===== config.mk =====
export PLATFORM = asap7
export DESIGN_NAME = bitwave_tile_sequencer
export DESIGN_NICKNAME = d
export VERILOG_FILES = /design/src/rtl/bitwave_pkg.sv /design/src/rtl/bitwave_addr_gen.sv /design/src/rtl/bitwave_tile_sequencer.sv
export SDC_FILE = /design/constraint.sdc
export NUM_CORES = 1
export LEC_CHECK = 0
export BUFFER_PORTS_ARGS = -buffer_cell BUFx2_ASAP7_75t_R
export CAP_MARGIN = 20
export CORE_ASPECT_RATIO = 0.9
export CORE_MARGIN = 1
export CORE_UTILIZATION = 40
export CORNER = TC
export DETAILED_ROUTE_END_ITERATION = 6
export PLACE_DENSITY = 0.64
export SYNTH_ARGS = -nofsm -noshare
export SYNTH_HDL_FRONTEND = slang
export SYNTH_HIERARCHICAL = 1
export SYNTH_MINIMUM_KEEP_SIZE = 0
export SYNTH_SLANG_ARGS = --single-unit

===== constraint.sdc =====
# times in ps, capacitances in fF
create_clock -name clk -period 1030 [get_ports clk]
set_input_delay 206 -clock clk [delete_from_list [all_inputs] [get_ports clk]]
set_output_delay 206 -clock clk [all_outputs]
set_load 2 [all_outputs]

===== src/rtl/bitwave_pkg.sv =====
// Shared types and constants for the BitWave layer sequencer.
package bitwave_pkg;

  typedef enum logic [2:0] {
    IDLE    = 3'd0,
    LOAD    = 3'd1,
    DRAIN   = 3'd2,
    COMPUTE = 3'd3,
    WRITE   = 3'd4,
    FIN     = 3'd5
  } state_e;

  localparam logic [1:0] ACC_CLR = 2'b11;
  localparam logic [1:0] ACC_ON  = 2'b01;
  localparam logic [1:0] ACC_OFF = 2'b00;

endpackage


===== src/rtl/bitwave_addr_gen.sv =====
// Weight/activation read pointers and the one-cycle SRAM-to-buffer write delay line.
module bitwave_addr_gen #(
  parameter int ADDR_W = 16,
  parameter int BUF_AW = 6
) (
  input  logic              clk,
  input  logic              rst,
  input  logic              init,
  input  logic              rewind,
  input  logic              step,
  input  logic [BUF_AW-1:0] row,
  input  logic [ADDR_W-1:0] w_base,
  input  logic [ADDR_W-1:0] a_base,
  output logic [ADDR_W-1:0] w_addr,
  output logic [ADDR_W-1:0] a_addr,
  output logic              buf_wen,
  output logic [BUF_AW-1:0] buf_addr
);

  logic [ADDR_W-1:0] w_ptr_q;
  logic [ADDR_W-1:0] a_ptr_q;
  logic [ADDR_W-1:0] a_base_q;

  // The weight pointer only ever advances; the activation pointer rewinds per output tile.
  always_ff @(posedge clk) begin
    if (rst) begin
      w_ptr_q  <= '0;
      a_ptr_q  <= '0;
      a_base_q <= '0;
      buf_wen  <= 1'b0;
      buf_addr <= '0;
    end else begin
      if (init) begin
        w_ptr_q  <= w_base;
        a_ptr_q  <= a_base;
        a_base_q <= a_base;
      end else begin
        if (step) begin
          w_ptr_q <= w_ptr_q + ADDR_W'(1);
          a_ptr_q <= a_ptr_q + ADDR_W'(1);
        end
        if (rewind) a_ptr_q <= a_base_q;
      end
      buf_wen  <= step;
      buf_addr <= step ? row : '0;
    end
  end

  assign w_addr = step ? w_ptr_q : '0;
  assign a_addr = step ? a_ptr_q : '0;

endmodule


===== src/rtl/bitwave_tile_sequencer.sv =====
// Layer sequencer: walks N output tiles x K reduction tiles, loading buffers, running the PE array, writing results.
module bitwave_tile_sequencer
  import bitwave_pkg::*;
#(
  parameter int ADDR_W    = 16,
  parameter int BUF_AW    = 6,
  parameter int TILE_ROWS = 8,
  parameter int CNT_W     = 8,
  parameter int TIMEOUT   = 4096
) (
  input  logic              clk,
  input  logic              rst,
  input  logic              start,
  input  logic [CNT_W-1:0]  cfg_k_tiles,
  input  logic [CNT_W-1:0]  cfg_n_tiles,
  input  logic [ADDR_W-1:0] cfg_w_base,
  input  logic [ADDR_W-1:0] cfg_a_base,
  input  logic [ADDR_W-1:0] cfg_o_base,
  output logic              busy,
  output logic              done,
  output logic              error,
  output logic              sram_en,
  output logic [ADDR_W-1:0] sram_w_read_address,
  output logic [ADDR_W-1:0] sram_a_read_address,
  output logic              buf_wen,
  output logic [BUF_AW-1:0] buf_write_address,
  output logic              pe_start,
  output logic [1:0]        acc_en,
  input  logic              pe_done,
  output logic              result_we,
  output logic [ADDR_W-1:0] sram_write_address,
  output state_e            dbg_state
);

  localparam int TMR_W = $clog2(TIMEOUT) + 1;
  localparam logic [BUF_AW-1:0] LAST_ROW = BUF_AW'(TILE_ROWS - 1);

  state_e            state_q, state_d;
  logic [CNT_W-1:0]  k_q, n_q, k_tiles_q, n_tiles_q;
  logic [ADDR_W-1:0] o_base_q;
  logic [BUF_AW-1:0] row_q;
  logic [TMR_W-1:0]  tmr_q;
  logic              error_q;

  logic accept, last_row, last_k, last_n, tile_done, timeout, rewind;

  assign accept    = (state_q == IDLE) && start;
  assign last_row  = (row_q == LAST_ROW);
  assign last_k    = (k_q == k_tiles_q - CNT_W'(1));
  assign last_n    = (n_q == n_tiles_q - CNT_W'(1));
  // A pe_done seen on the COMPUTE entry cycle belongs to the previous tile and is dropped.
  assign tile_done = (state_q == COMPUTE) && (tmr_q != '0) && pe_done;
  assign timeout   = (state_q == COMPUTE) && !tile_done && (tmr_q == TMR_W'(TIMEOUT - 1));
  assign rewind    = (state_q == WRITE) && !last_n;

  always_comb begin
    state_d = state_q;
    case (state_q)
      IDLE:    if (start) state_d = (cfg_k_tiles == '0 || cfg_n_tiles == '0) ? FIN : LOAD;
      LOAD:    if (last_row) state_d = DRAIN;
      DRAIN:   state_d = COMPUTE;
      COMPUTE: begin
        if (tile_done)    state_d = last_k ? WRITE : LOAD;
        else if (timeout) state_d = FIN;
      end
      WRITE:   state_d = last_n ? FIN : LOAD;
      FIN:     state_d = IDLE;
      default: state_d = IDLE;
    endcase
  end

  always_ff @(posedge clk) begin
    if (rst) begin
      state_q   <= IDLE;
      k_q       <= '0;
      n_q       <= '0;
      k_tiles_q <= '0;
      n_tiles_q <= '0;
      o_base_q  <= '0;
      row_q     <= '0;
      tmr_q     <= '0;
      error_q   <= 1'b0;
    end else begin
      state_q <= state_d;
      if (accept) begin
        k_tiles_q <= cfg_k_tiles;
        n_tiles_q <= cfg_n_tiles;
        o_base_q  <= cfg_o_base;
        k_q       <= '0;
        n_q       <= '0;
        row_q     <= '0;
        error_q   <= 1'b0;
      end
      if (state_q == LOAD) row_q <= last_row ? '0 : row_q + BUF_AW'(1);
      tmr_q <= (state_q == COMPUTE) ? tmr_q + TMR_W'(1) : '0;
      if (tile_done && !last_k) k_q <= k_q + CNT_W'(1);
      if (timeout) error_q <= 1'b1;
      if (rewind) begin
        n_q <= n_q + CNT_W'(1);
        k_q <= '0;
      end
    end
  end

  bitwave_addr_gen #(
    .ADDR_W(ADDR_W),
    .BUF_AW(BUF_AW)
  ) u_addr_gen (
    .clk      (clk),
    .rst      (rst),
    .init     (accept),
    .rewind   (rewind),
    .step     (state_q == LOAD),
    .row      (row_q),
    .w_base   (cfg_w_base),
    .a_base   (cfg_a_base),
    .w_addr   (sram_w_read_address),
    .a_addr   (sram_a_read_address),
    .buf_wen  (buf_wen),
    .buf_addr (buf_write_address)
  );

  assign busy               = (state_q inside {LOAD, DRAIN, COMPUTE, WRITE});
  assign done               = (state_q == FIN);
  assign error              = error_q;
  assign sram_en            = (state_q == LOAD);
  assign pe_start           = (state_q == COMPUTE) && (tmr_q == '0);
  assign acc_en             = (state_q != COMPUTE) ? ACC_OFF : ((k_q == '0) ? ACC_CLR : ACC_ON);
  assign result_we          = (state_q == WRITE);
  assign sram_write_address = (state_q == WRITE) ? o_base_q + ADDR_W'(n_q) : '0;
  assign dbg_state          = state_q;

endmodule


==> metrics.md, run 1 <==
| Metric | Value |
|---|---|
| CTS tree | `built` |
| Clock sinks | `126` |
| Min-Delay Path Class | `flop to flop` |
| Starting Density | `0.409` |
| R2R Setup Slk | `473 ps` |
| Status | `completed` |
| # hold bufs at CTS | `0` |
| Row count | `58` |
| Final TNS setup | `0 ps` |
| CP most frequent cell | `AOI211x1` |
| Final hold viol count | `0` |
| Drt drc | `0` |
| Finished Cell Area | `128 um^2` |
| Post-route ant nets | `0` |
| Top-area cell type share of the netlist area | `0.325` |
| Pint | `0.435 mW` |
| Post-Syn Area per Cell | `0.123 um^2` |
| RSZ-0062 raised after global routing | `false` |
| Post-Route WL | `2320 um` |
| PD cells | `5210 mW/mm^2` |
| Simple-gate portion of the synthesized area | `0.287` |
| Mapped Area | `113 um^2` |
| Main combinational cell family by area after synthesis | `simple AND/OR/NAND/NOR gates` |
| CP max stage cell | `DFFHQNx1` |
| Placer Congestion | `0.555` |
| Fraction of the mapped netlist area in adder cells | `0.00529` |
| Clock-pin slew on the worst setup and hold paths | `16 ps` |
| Core footprint | `277 um^2` |
| Combinational power share | `0.383` |
| CTS buffer count | `17` |
| Post-synthesis cell type count | `47` |
| Worst skew pair latency | `90 ps` |
| Tmin final | `676 ps` |
| Critical R2R Launch | `n_q[3]` |
| Wl on M2 | `1040 um` |
| Vias in the first global route | `7502` |
| Compound-Gate Fraction of Synth Area | `0.224` |
| Sequential cell area | `36.7 um^2` |
| Area Overhead vs Synth | `13.6%` |
| Power share of the sequential group | `0.353` |
| Nets@finish | `1089` |
| Post-CTS Setup Bufs | `0` |
| Slew Limit Fails | `0` |
| Overflow after GRT | `0` |
| Ratio of cells with drive above 1 in the final layout | `0.413` |
| # setup viols final | `0` |
| Multi-input combinational cell area | `67.4 um^2` |
| Worst hold slack | `52.2 ps` |
| Drt pass-1 iters | `4` |
| Post-synth ARST share | `0` |
| Worst Path Required | `824 ps` |
| #FFs+latches synth | `126` |
| Ranking of synthesized cells by area | `DFFHQNx1 32%, OA211x2 5.4%, AND2x2 5.3%` |
| Critical-path cell list | `NOR2x1 > FAx1 > MAJx2 > OA221x2 > AOI211x1 > AOI211x1 > OR3x1 > XOR2x2 > AND2x2 > BUFx2` |
| DR iter-0 viols | `242` |
| DR WL M3 | `1030 um` |
| Worst setup SP type | `flop` |
| Die Y | `18.0 um` |
| # IOs | `134` |
| Clock Skews | `11.8 ps` |
| Slew Limit Headroom | `0.195` |
| Slowest stage delay, CP | `85 ps` |
| Vias per inst | `7.18` |
| Pin count of the biggest net entering global routing | `63` |
| Period Utilization, post-route | `0.657` |
| XOR/XNOR Fraction of Synth Area | `0.0799` |
| Htree depth | `4` |
| Critical path type | `flop to output port` |
| Total GRT Usage | `0.0793` |
| Synth area leader | `DFFHQNx1` |
| Post-cts resize count | `0` |
| Crit path capture type | `output port` |
| Vias | `8251` |
| Max VDD drop | `0.00136 V` |
| CP Max Fanout | `10` |
| Achievable Freq | `1480 MHz` |
| Syn Inst Count | `921` |
| Dpl cell area | `122 um^2` |
| Wire per inst | `2.02 um` |
| Clock network power share | `0.264` |
| First-pass GRT wire length | `3660 um` |
| R2r worst-path depth | `11` |
| Ant. Diodes | `0` |
| M4 WL | `179 um` |
| Tightest Pin Transition | `258 ps` |
| Fillers | `1416` |
| Die footprint | `354 um^2` |
| Yosys warning count | `33` |
| Clock Path Buffers | `2` |
| Leakage power | `119 nW` |
| Critical Path End | `sram_write_address[10]` |
| Cells after DPL | `1117` |
| WP data arrival | `470 ps` |
| Post-route non-filler standard cell count | `1149` |
| RR Endpoint | `u_addr_gen/a_ptr_q[3]` |
| Die Wd | `19.7 um` |
| Dominant synthesized flop cell | `DFFHQNx1` |
| Switching power total | `0.235 mW` |
| Synth Net Count | `990` |
| PortBufs | `133` |
| Sequential area share after synthesis | `0.325` |
| Post-DP HPWL | `1640 um` |
| Sw Ratio | `0.350` |
| Max-Cap Viols | `0` |
| CP startpoint | `n_q[0]` |
| CTS root buf | `BUFx4` |
cells in the mapped netlist, types with 9 or more instances:
cell / instances
OAI21x1: 16
AO32x1: 10
NOR2x1: 49
AND3x1: 39
AND2x2: 69
OA21x2: 37
OA211x2: 52
XOR2x2: 17
OR4x1: 21
DFFHQNx1: 126
AOI21x1: 22
NAND2x1: 57
AO21x1: 64
OR3x1: 45
BUFx2: 48
AND5x1: 11
AND4x1: 10
OR2x2: 27
XNOR2x2: 35
INVx1: 97
OR5x1: 9
stage by stage:
step	total power [mW]	utilization	setup WS, ps
4_1_cts	0.672	0.465	356
2_1_floorplan	0.466	-	486
6_report	0.670	0.465	354
5_1_grt	0.692	0.465	332
3_5_place_dp	0.497	0.442	438
3_3_place_gp	0.497	0.442	437
worst max-delay path, delay by kind of cell, from the launching register on:
family,cells,cell delay (ps)
AND/OR/NAND/NOR,3,88
adder cells (fa/ha/maj),2,69
AO/OA/AOI/OAI,3,80
XOR/XNOR,1,35
buffers and inverters,1,21
flip-flops,1,85
power by group through the flow:
stage / clock network (mW) / registers (mW) / logic [mW]
after floorplan: 0 / 0.233 / 0.234
after detailed placement: 0 / 0.241 / 0.256
after CTS: 0.178 / 0.237 / 0.257
after global placement: 0 / 0.242 / 0.255
after global routing: 0.184 / 0.239 / 0.269
final: 0.177 / 0.236 / 0.256
flip-flops by register name (all words and copies together) (netlist names):
signal,count
tmr_q,13
u_addr_gen/a_base_q,16
dbg_state,3
k_tiles_q,8
u_addr_gen/w_ptr_q,16
error,1
n_q,8
k_q,8
u_addr_gen/buf_addr,6
row_q,6
n_tiles_q,8
u_addr_gen/a_ptr_q,16
u_addr_gen/buf_wen,1
o_base_q,16
area by class of cell:
type                            instances  share of cell area
Clock buffer                           21              0.0380
Timing Repair Buffer                  139              0.0796
Tap cell                              116              0.0263
Multi-Input combinational cell        638               0.525
Sequential cell                       126               0.286
Clock inverter                         11              0.0115
Inverter                               98              0.0336
kinds of logic after synthesis:
family	Yosys count
flip-flops	126
AO/OA/AOI/OAI	229
adder cells (fa/ha/maj)	4
buffers and inverters	157
XOR/XNOR	56
AND/OR/NAND/NOR	349
worst min-delay path by stage:
stage               slack [ps]                 endpoint               startpoint  depth (start not counted)
finish                      52   u_addr_gen/a_base_q[9]   u_addr_gen/a_base_q[9]                          1
global placement            52   u_addr_gen/a_base_q[9]   u_addr_gen/a_base_q[9]                          1
CTS                         52   u_addr_gen/a_base_q[9]   u_addr_gen/a_base_q[9]                          1
detailed placement          52   u_addr_gen/a_base_q[9]   u_addr_gen/a_base_q[9]                          1
global route                54  u_addr_gen/a_base_q[15]  u_addr_gen/a_base_q[15]                          1
floorplan                   50  u_addr_gen/a_base_q[15]  u_addr_gen/a_base_q[15]                          1
layer usage:
metal | share of wire | GRT usage
M7 | 0 | 0
M6 | 0 | 0
M5 | 0.031 | 0.0217
M4 | 0.077 | 0.0245
M3 | 0.44 | 0.144
M2 | 0.45 | 0.200
layout by cell type (no fill, tap or decap), types with 3 or more instances in the layout:
cell type  count
BUFx2        133
AOI21x1       22
BUFx24         3
AOI211x1       8
INVx1         96
OAI21x1       16
AND3x1        39
OA211x2       52
OA21x2        37
AND2x2        69
INVx5          3
BUFx3          6
NOR2x1        49
OR3x1         45
OR4x1         21
NAND2x1       57
AND5x1        11
XNOR2x2       35
OR5x1          9
AO221x1        7
BUFx10        17
DFFHQNx1     126
MAJx2          3
OR2x2         27
INVx3          4
AOI22x1        3
AND4x1        10
AO32x1        10
XOR2x2        17
AO21x1        64
No activity file was read; power rests on OpenSTA's default activity.
==> run 2: changes to the inputs <==
==> constraint.sdc (replaced) <==
# times in ps, capacitances in fF
create_clock -name clk -period 680 [get_ports clk]
set_input_delay 136 -clock clk [delete_from_list [all_inputs] [get_ports clk]]
set_output_delay 136 -clock clk [all_outputs]
set_load 2 [all_outputs]
==> run 2 against run 1 <==
Against the previous run:
- first-iteration DRC count down 22%
- final area up 0.78%
- hold slack worse by 0.86 ps
- critical endpoint unchanged
- clock-buffer cell count rose by 9
==> metrics.md, run 2 (synthesized netlist as in run 1, its figures left out) <==
| Metric | Value |
|---|---|
| Vias in the first global route | `7618` |
| Row count | `58` |
| Worst hold slack | `51.4 ps` |
| Tightest Pin Transition | `204 ps` |
| Clock Path Buffers | `2` |
| Busiest grt layer | `M2` |
| Clock sinks | `126` |
| CP most frequent cell | `AOI211x1` |
| Min-Delay Path Class | `flop to flop` |
| Nets@finish | `1092` |
| Critical path type | `flop to output port` |
| Achievable Freq | `1680 MHz` |
| Cells after DPL | `1120` |
| Vias per inst | `7.29` |
| Total GRT Usage | `0.0788` |
| Max-Cap Viols | `0` |
| Area Overhead vs Synth | `14.5%` |
| Commonest non-fill, non-tap cell in the layout | `BUFx2` |
| Drt drc | `0` |
| Critical-path cell list | `NOR2x1 > FAx1 > MAJx2 > OA221x2 > AOI211x1 > AOI211x1 > OR3x1 > XOR2x2 > AND2x2 > BUFx2` |
| Post-route non-filler standard cell count | `1151` |
| Ratio of cells with drive above 1 in the final layout | `0.414` |
| M4 WL | `184 um` |
| Worst setup SP type | `flop` |
| Pin count of the biggest net entering global routing | `62` |
| # setup viols final | `0` |
| Final TNS setup | `0 ps` |
| Htree depth | `4` |
| Wire per inst | `2.03 um` |
| Tmin final | `597 ps` |
| Starting Density | `0.409` |
| CP Max Fanout | `10` |
| PortBufs | `133` |
| Slew Limit Fails | `0` |
| Die Wd | `19.7 um` |
| Max VDD drop | `0.00223 V` |
| Post-Route WL | `2340 um` |
| Buf/Inv on CP | `1` |
| Vias | `8394` |
| CP top delay family | `simple AND/OR/NAND/NOR gates` |
| Leakage power | `121 nW` |
| Die footprint | `354 um^2` |
| Ant. Diodes | `0` |
| Core footprint | `277 um^2` |
| Clock-pin slew on the worst setup and hold paths | `15 ps` |
| DR WL M3 | `1050 um` |
| CP max stage cell | `DFFHQNx1` |
| Slowest stage delay, CP | `83 ps` |
| Wl on M2 | `1030 um` |
| DR iter-0 viols | `188` |
| Fillers | `1443` |
| CTS root buf | `BUFx4` |
| WP data arrival | `461 ps` |
| Clock Skews | `6.01 ps` |
| CTS tree | `built` |
| # hold bufs at CTS | `0` |
| PD cells | `8190 mW/mm^2` |
| RSZ-0062 raised after global routing | `false` |
| First-pass GRT wire length | `3670 um` |
| Die Y | `18.0 um` |
| Worst skew pair latency | `84 ps` |
| M3 Resource Use GR | `0.146` |
| Worst Path Required | `544 ps` |
| Overflow after GRT | `0` |
| Post-DP HPWL | `1690 um` |
| Most frequent cells in the layout | `134 x BUFx2, 126 x DFFHQNx1, 96 x INVx1, 69 x AND2x2, 64 x AO21x1` |
| Post-CTS Setup Bufs | `0` |
| CTS buffer count | `17` |
| Total design power | `1.06 mW` |
| Period Utilization, post-route | `0.878` |
| Slew Limit Headroom | `0.362` |
| Final hold viol count | `0` |
| Crit path capture type | `output port` |
| # IOs | `134` |
| Placer Congestion | `0.560` |
| Post-route ant nets | `0` |
| Drt pass-1 iters | `4` |
| Post-cts resize count | `0` |
| GR Util M4 | `0.0238` |
| Status | `completed` |
| M2 Usage GRT | `0.195` |
run 2: cell count changes in the layout (fill, tap and decap cells not counted), moves of 2 or more:
cell | previous run | this run
INVx3 | 4 | 1
INVx6 | 2 | 0
BUFx24 | 3 | 5
BUFx3 | 6 | 8
CKINVDCx5p33 | 2 | 0
BUFx10 | 17 | 22
INVx5 | 3 | 0
run 2: area by class of cell:
type / instances / area (um^2) / share of cell area
well taps: 116 / 3.38 / 0.0261
clock buffers: 30 / 6.97 / 0.0538
multi-input cells: 638 / 67.4 / 0.521
repair buffers: 142 / 10.5 / 0.0814
clock inverters: 1 / 0.0729 / 0.000563
inverters: 98 / 4.32 / 0.0333
flip-flops and latches: 126 / 36.7 / 0.284
run 2: report_power, final:
| group | total (mW) | internal (mW) | switching (mW) |
|---|---|---|---|
| Clock | 0.310 | 0.217 | 0.0928 |
| Combinational | 0.391 | 0.197 | 0.194 |
| Sequential | 0.359 | 0.301 | 0.0579 |
run 2: path summary, 6_finish.rpt:
kind | from | endpoint | slack (ps) | cells after the start
worst min register to register | u_addr_gen/a_base_q[15] | u_addr_gen/a_base_q[15] | 51 | 1
worst max register to register | n_q[3] | u_addr_gen/a_ptr_q[7] | 154 | 10
worst min-delay path | u_addr_gen/a_base_q[15] | u_addr_gen/a_base_q[15] | 51 | 1
worst max-delay path | n_q[0] | sram_write_address[10] | 83 | 10
run 2: metal layers:
metal | vias to the layer above | part of all wire
M1 | 3375 | -
M2 | 4529 | 0.44
M3 | 397 | 0.45
M4 | 93 | 0.079
M5 | 0 | 0.030
M6 | 0 | 0
M7 | - | 0
run 2: worst reg2reg max path, stage delays in order (launching register included):
cell,delay [ps]
DFFHQNx1,89
XOR2x1,38
AND4x1,33
AO21x1,18
AND5x2,48
AO21x1,36
INVx1,31
BUFx3,43
OR3x1,79
OA211x2,72
AO32x1,32
run 2: per-stage QoR:
stage,setup WS [ps],utilization,instance area (um^2)
3_5_place_dp,155,0.443,122
2_1_floorplan,206,-,113
3_3_place_gp,165,0.443,122
6_report,83.0,0.468,129
4_1_cts,79.2,0.468,129
5_1_grt,64.2,0.468,129
==> run 3: changes to the inputs <==
--- a/config.mk
+++ b/config.mk
@@ -15,6 +15,4 @@
 export PLACE_DENSITY = 0.64
 export SYNTH_ARGS = -nofsm -noshare
 export SYNTH_HDL_FRONTEND = slang
-export SYNTH_HIERARCHICAL = 1
-export SYNTH_MINIMUM_KEEP_SIZE = 0
 export SYNTH_SLANG_ARGS = --single-unit
==> run 3 against run 2 <==
Against the previous run:
- final area is 0.15% higher
- register-to-register slack improved by 70 ps
- synthesized cell count is the same
==> metrics.md, run 3 <==
| Metric | Value |
|---|---|
| Post-synthesis cell type count | `42` |
| Ranking of synthesized cells by area | `DFFHQNx1 32%, OA211x2 6.6%, OA21x2 6.1%` |
| Pin count of the biggest net entering global routing | `113` |
| # setup viols final | `0` |
| Nets@finish | `1083` |
| Synth Net Count | `990` |
| CP Max Fanout | `8` |
| Sequential area share after synthesis | `0.321` |
| Min-Delay Path Class | `flop to flop` |
| Dpl cell area | `124 um^2` |
| Die Wd | `19.8 um` |
| Tmin final | `605 ps` |
| Worst Path Required | `544 ps` |
| Top cells by count, synth | `126 x DFFHQNx1, 80 x INVx1, 79 x NAND2x1, 69 x OA21x2, 65 x OA211x2` |
| Sw Ratio | `0.361` |
| Ant. Diodes | `0` |
| Clock-pin slew on the worst setup and hold paths | `15 ps` |
| Power share of the sequential group | `0.346` |
| Row count | `59` |
| Period Utilization, post-route | `0.890` |
| Post-synth ARST share | `0` |
| Synth area leader | `DFFHQNx1` |
| DR iter-0 viols | `262` |
| # hold bufs at CTS | `0` |
| Achievable Freq | `1650 MHz` |
| Post-cts resize count | `0` |
| Util after Layout | `0.458` |
| PD cells | `8350 mW/mm^2` |
| Total GRT Usage | `0.0840` |
| Commonest non-fill, non-tap cell in the layout | `BUFx2` |
| Final TNS setup | `0 ps` |
| Total design power | `1.08 mW` |
| Fin worst setup slack | `74.8 ps` |
| WP data arrival | `469 ps` |
| Clock network power share | `0.246` |
| Placer Congestion | `0.541` |
| CTS root buf | `BUFx4` |
| Dominant synthesized flop cell | `DFFHQNx1` |
| Slew Limit Headroom | `0.314` |
| Starting Density | `0.405` |
| PortBufs | `133` |
| Status | `completed` |
| Slew Limit Fails | `0` |
| Final hold viol count | `0` |
| Post-Syn Area per Cell | `0.124 um^2` |
| Core footprint | `283 um^2` |
| Buf/Inv on CP | `2` |
| Die Y | `18.1 um` |
| Max VDD drop | `0.00371 V` |
| Vias per inst | `7.46` |
| #FFs+latches synth | `126` |
| Slowest stage delay, CP | `71 ps` |
| Yosys warning count | `1` |
| Area Overhead vs Synth | `13.1%` |
| Max-Cap Viols | `0` |
| Post-CTS Setup Bufs | `0` |
| Tightest Pin Transition | `219 ps` |
| Critical path type | `flop to output port` |
| Clock Path Buffers | `2` |
| Clock Skews | `6.09 ps` |
| RSZ-0062 raised after global routing | `false` |
| Drt pass-1 iters | `4` |
| Vias | `8540` |
| CTS buffer count | `17` |
| Vias in the first global route | `7853` |
| Mapped Area | `115 um^2` |
| Crit path capture type | `output port` |
| CTS tree | `built` |
| Pint | `0.692 mW` |
| Critical-path cell list | `INVx1 > FAx1 > MAJx2 > OA221x2 > OAI22x1 > AO21x1 > AND3x1 > XNOR2x2 > AND2x2 > BUFx2` |
| Leakage power | `121 nW` |
| First-pass GRT wire length | `3900 um` |
| Combinational power share | `0.407` |
| Clock sinks | `126` |
| Most frequent cells in the layout | `134 x BUFx2, 126 x DFFHQNx1, 79 x INVx1, 79 x NAND2x1, 69 x OA21x2` |
| Post-Route WL | `2460 um` |
| Syn Inst Count | `921` |
| Most frequent cell after synthesis | `DFFHQNx1` |
| # IOs | `134` |
| Switching power total | `0.391 mW` |
| Top-area cell type share of the netlist area | `0.321` |
| Wire per inst | `2.15 um` |
| CP top delay family | `compound AO/OA/AOI/OAI gates` |
| Placement Setup Slack | `164 ps` |
| Ratio of cells with drive above 1 in the final layout | `0.442` |
| Worst setup SP type | `flop` |
| Overflow after GRT | `0` |
| Htree depth | `4` |
| Post-DP HPWL | `1700 um` |
| Drt drc | `0` |
| Die footprint | `358 um^2` |
| Post-route ant nets | `0` |
| Worst skew pair latency | `86 ps` |
| Finished Cell Area | `130 um^2` |
| CP max stage cell | `DFFHQNx1` |
[run 3: cell types whose count changed after synthesis, sizes merged, moves of 9 or more]
cell	previous run	this run
OA211	52	65
AO21	66	30
NAND2	57	79
AND5	13	3
OA21	37	69
INV	98	80
XNOR2	37	27
AND2	69	55
AO33	0	9
[run 3: cell type report]
cell class,instances,area (um^2)
Inverter,80,3.51
Clock inverter,8,0.933
Timing Repair Buffer,138,10.2
Clock buffer,24,5.19
Tap cell,118,3.44
Fill cell,1451,153
Multi-Input combinational cell,651,69.6
Sequential cell,126,36.7
[run 3: layer usage]
metal  vias to the layer above  track usage  routed length, um
M4                          83       0.0336                213
M5                           0       0.0234                 80
M6                           0            0                  0
M1                        3424            -                  -
M3                         392        0.151               1090
M7                           -            0                  0
M2                        4641        0.205               1080
[run 3: logic make-up (layout without fill, tap and decap cells)]
logic type	after synthesis	in the layout	share of synthesized area
simple gates	340	340	0.269
compound gates	261	261	0.268
buf+inv	144	250	0.0725
flops	126	126	0.321
xor+xnor	45	45	0.0632
fa+ha+maj	5	5	0.00636
[run 3: worst paths after layout]
check / depth (start not counted) / slack, ps / to / from
worst max-delay path: 10 / 75 / sram_write_address[14] / n_q[1]
worst min-delay path: 1 / 53 / u_addr_gen.a_base_q[0] / u_addr_gen.a_base_q[0]
worst max register to register: 7 / 224 / u_addr_gen.a_ptr_q[6] / n_q[4]
worst min register to register: 1 / 53 / u_addr_gen.a_base_q[0] / u_addr_gen.a_base_q[0]
[run 3: through the flow]
| stage | hold slack (ps) | std cells |
|---|---|---|
| 5_1_grt | 55.8 | 1145 |
| 3_3_place_gp | 54.0 | 1113 |
| 3_5_place_dp | 53.6 | 1113 |
| 6_report | 53.1 | 1145 |
| 2_1_floorplan | 51.4 | 921 |
| 4_1_cts | 53.6 | 1145 |
[run 3: power by group through the flow]
| stage | clock network (mW) | logic (mW) | registers (mW) |
|---|---|---|---|
| 5_1_grt | 0.277 | 0.465 | 0.379 |
| 3_3_place_gp | 0 | 0.440 | 0.382 |
| 6_report | 0.266 | 0.441 | 0.375 |
| 2_1_floorplan | 0 | 0.400 | 0.368 |
| 4_1_cts | 0.269 | 0.443 | 0.375 |
| 3_5_place_dp | 0 | 0.441 | 0.382 |
[run 3: worst register-to-register path, stage by stage, from the launching register on]
cell,delay [ps]
DFFHQNx1,101
XNOR2x2,52
XNOR2x1,20
OR3x1,27
OR4x2,59
OA21x2,77
AO221x1,73
AO33x2,40
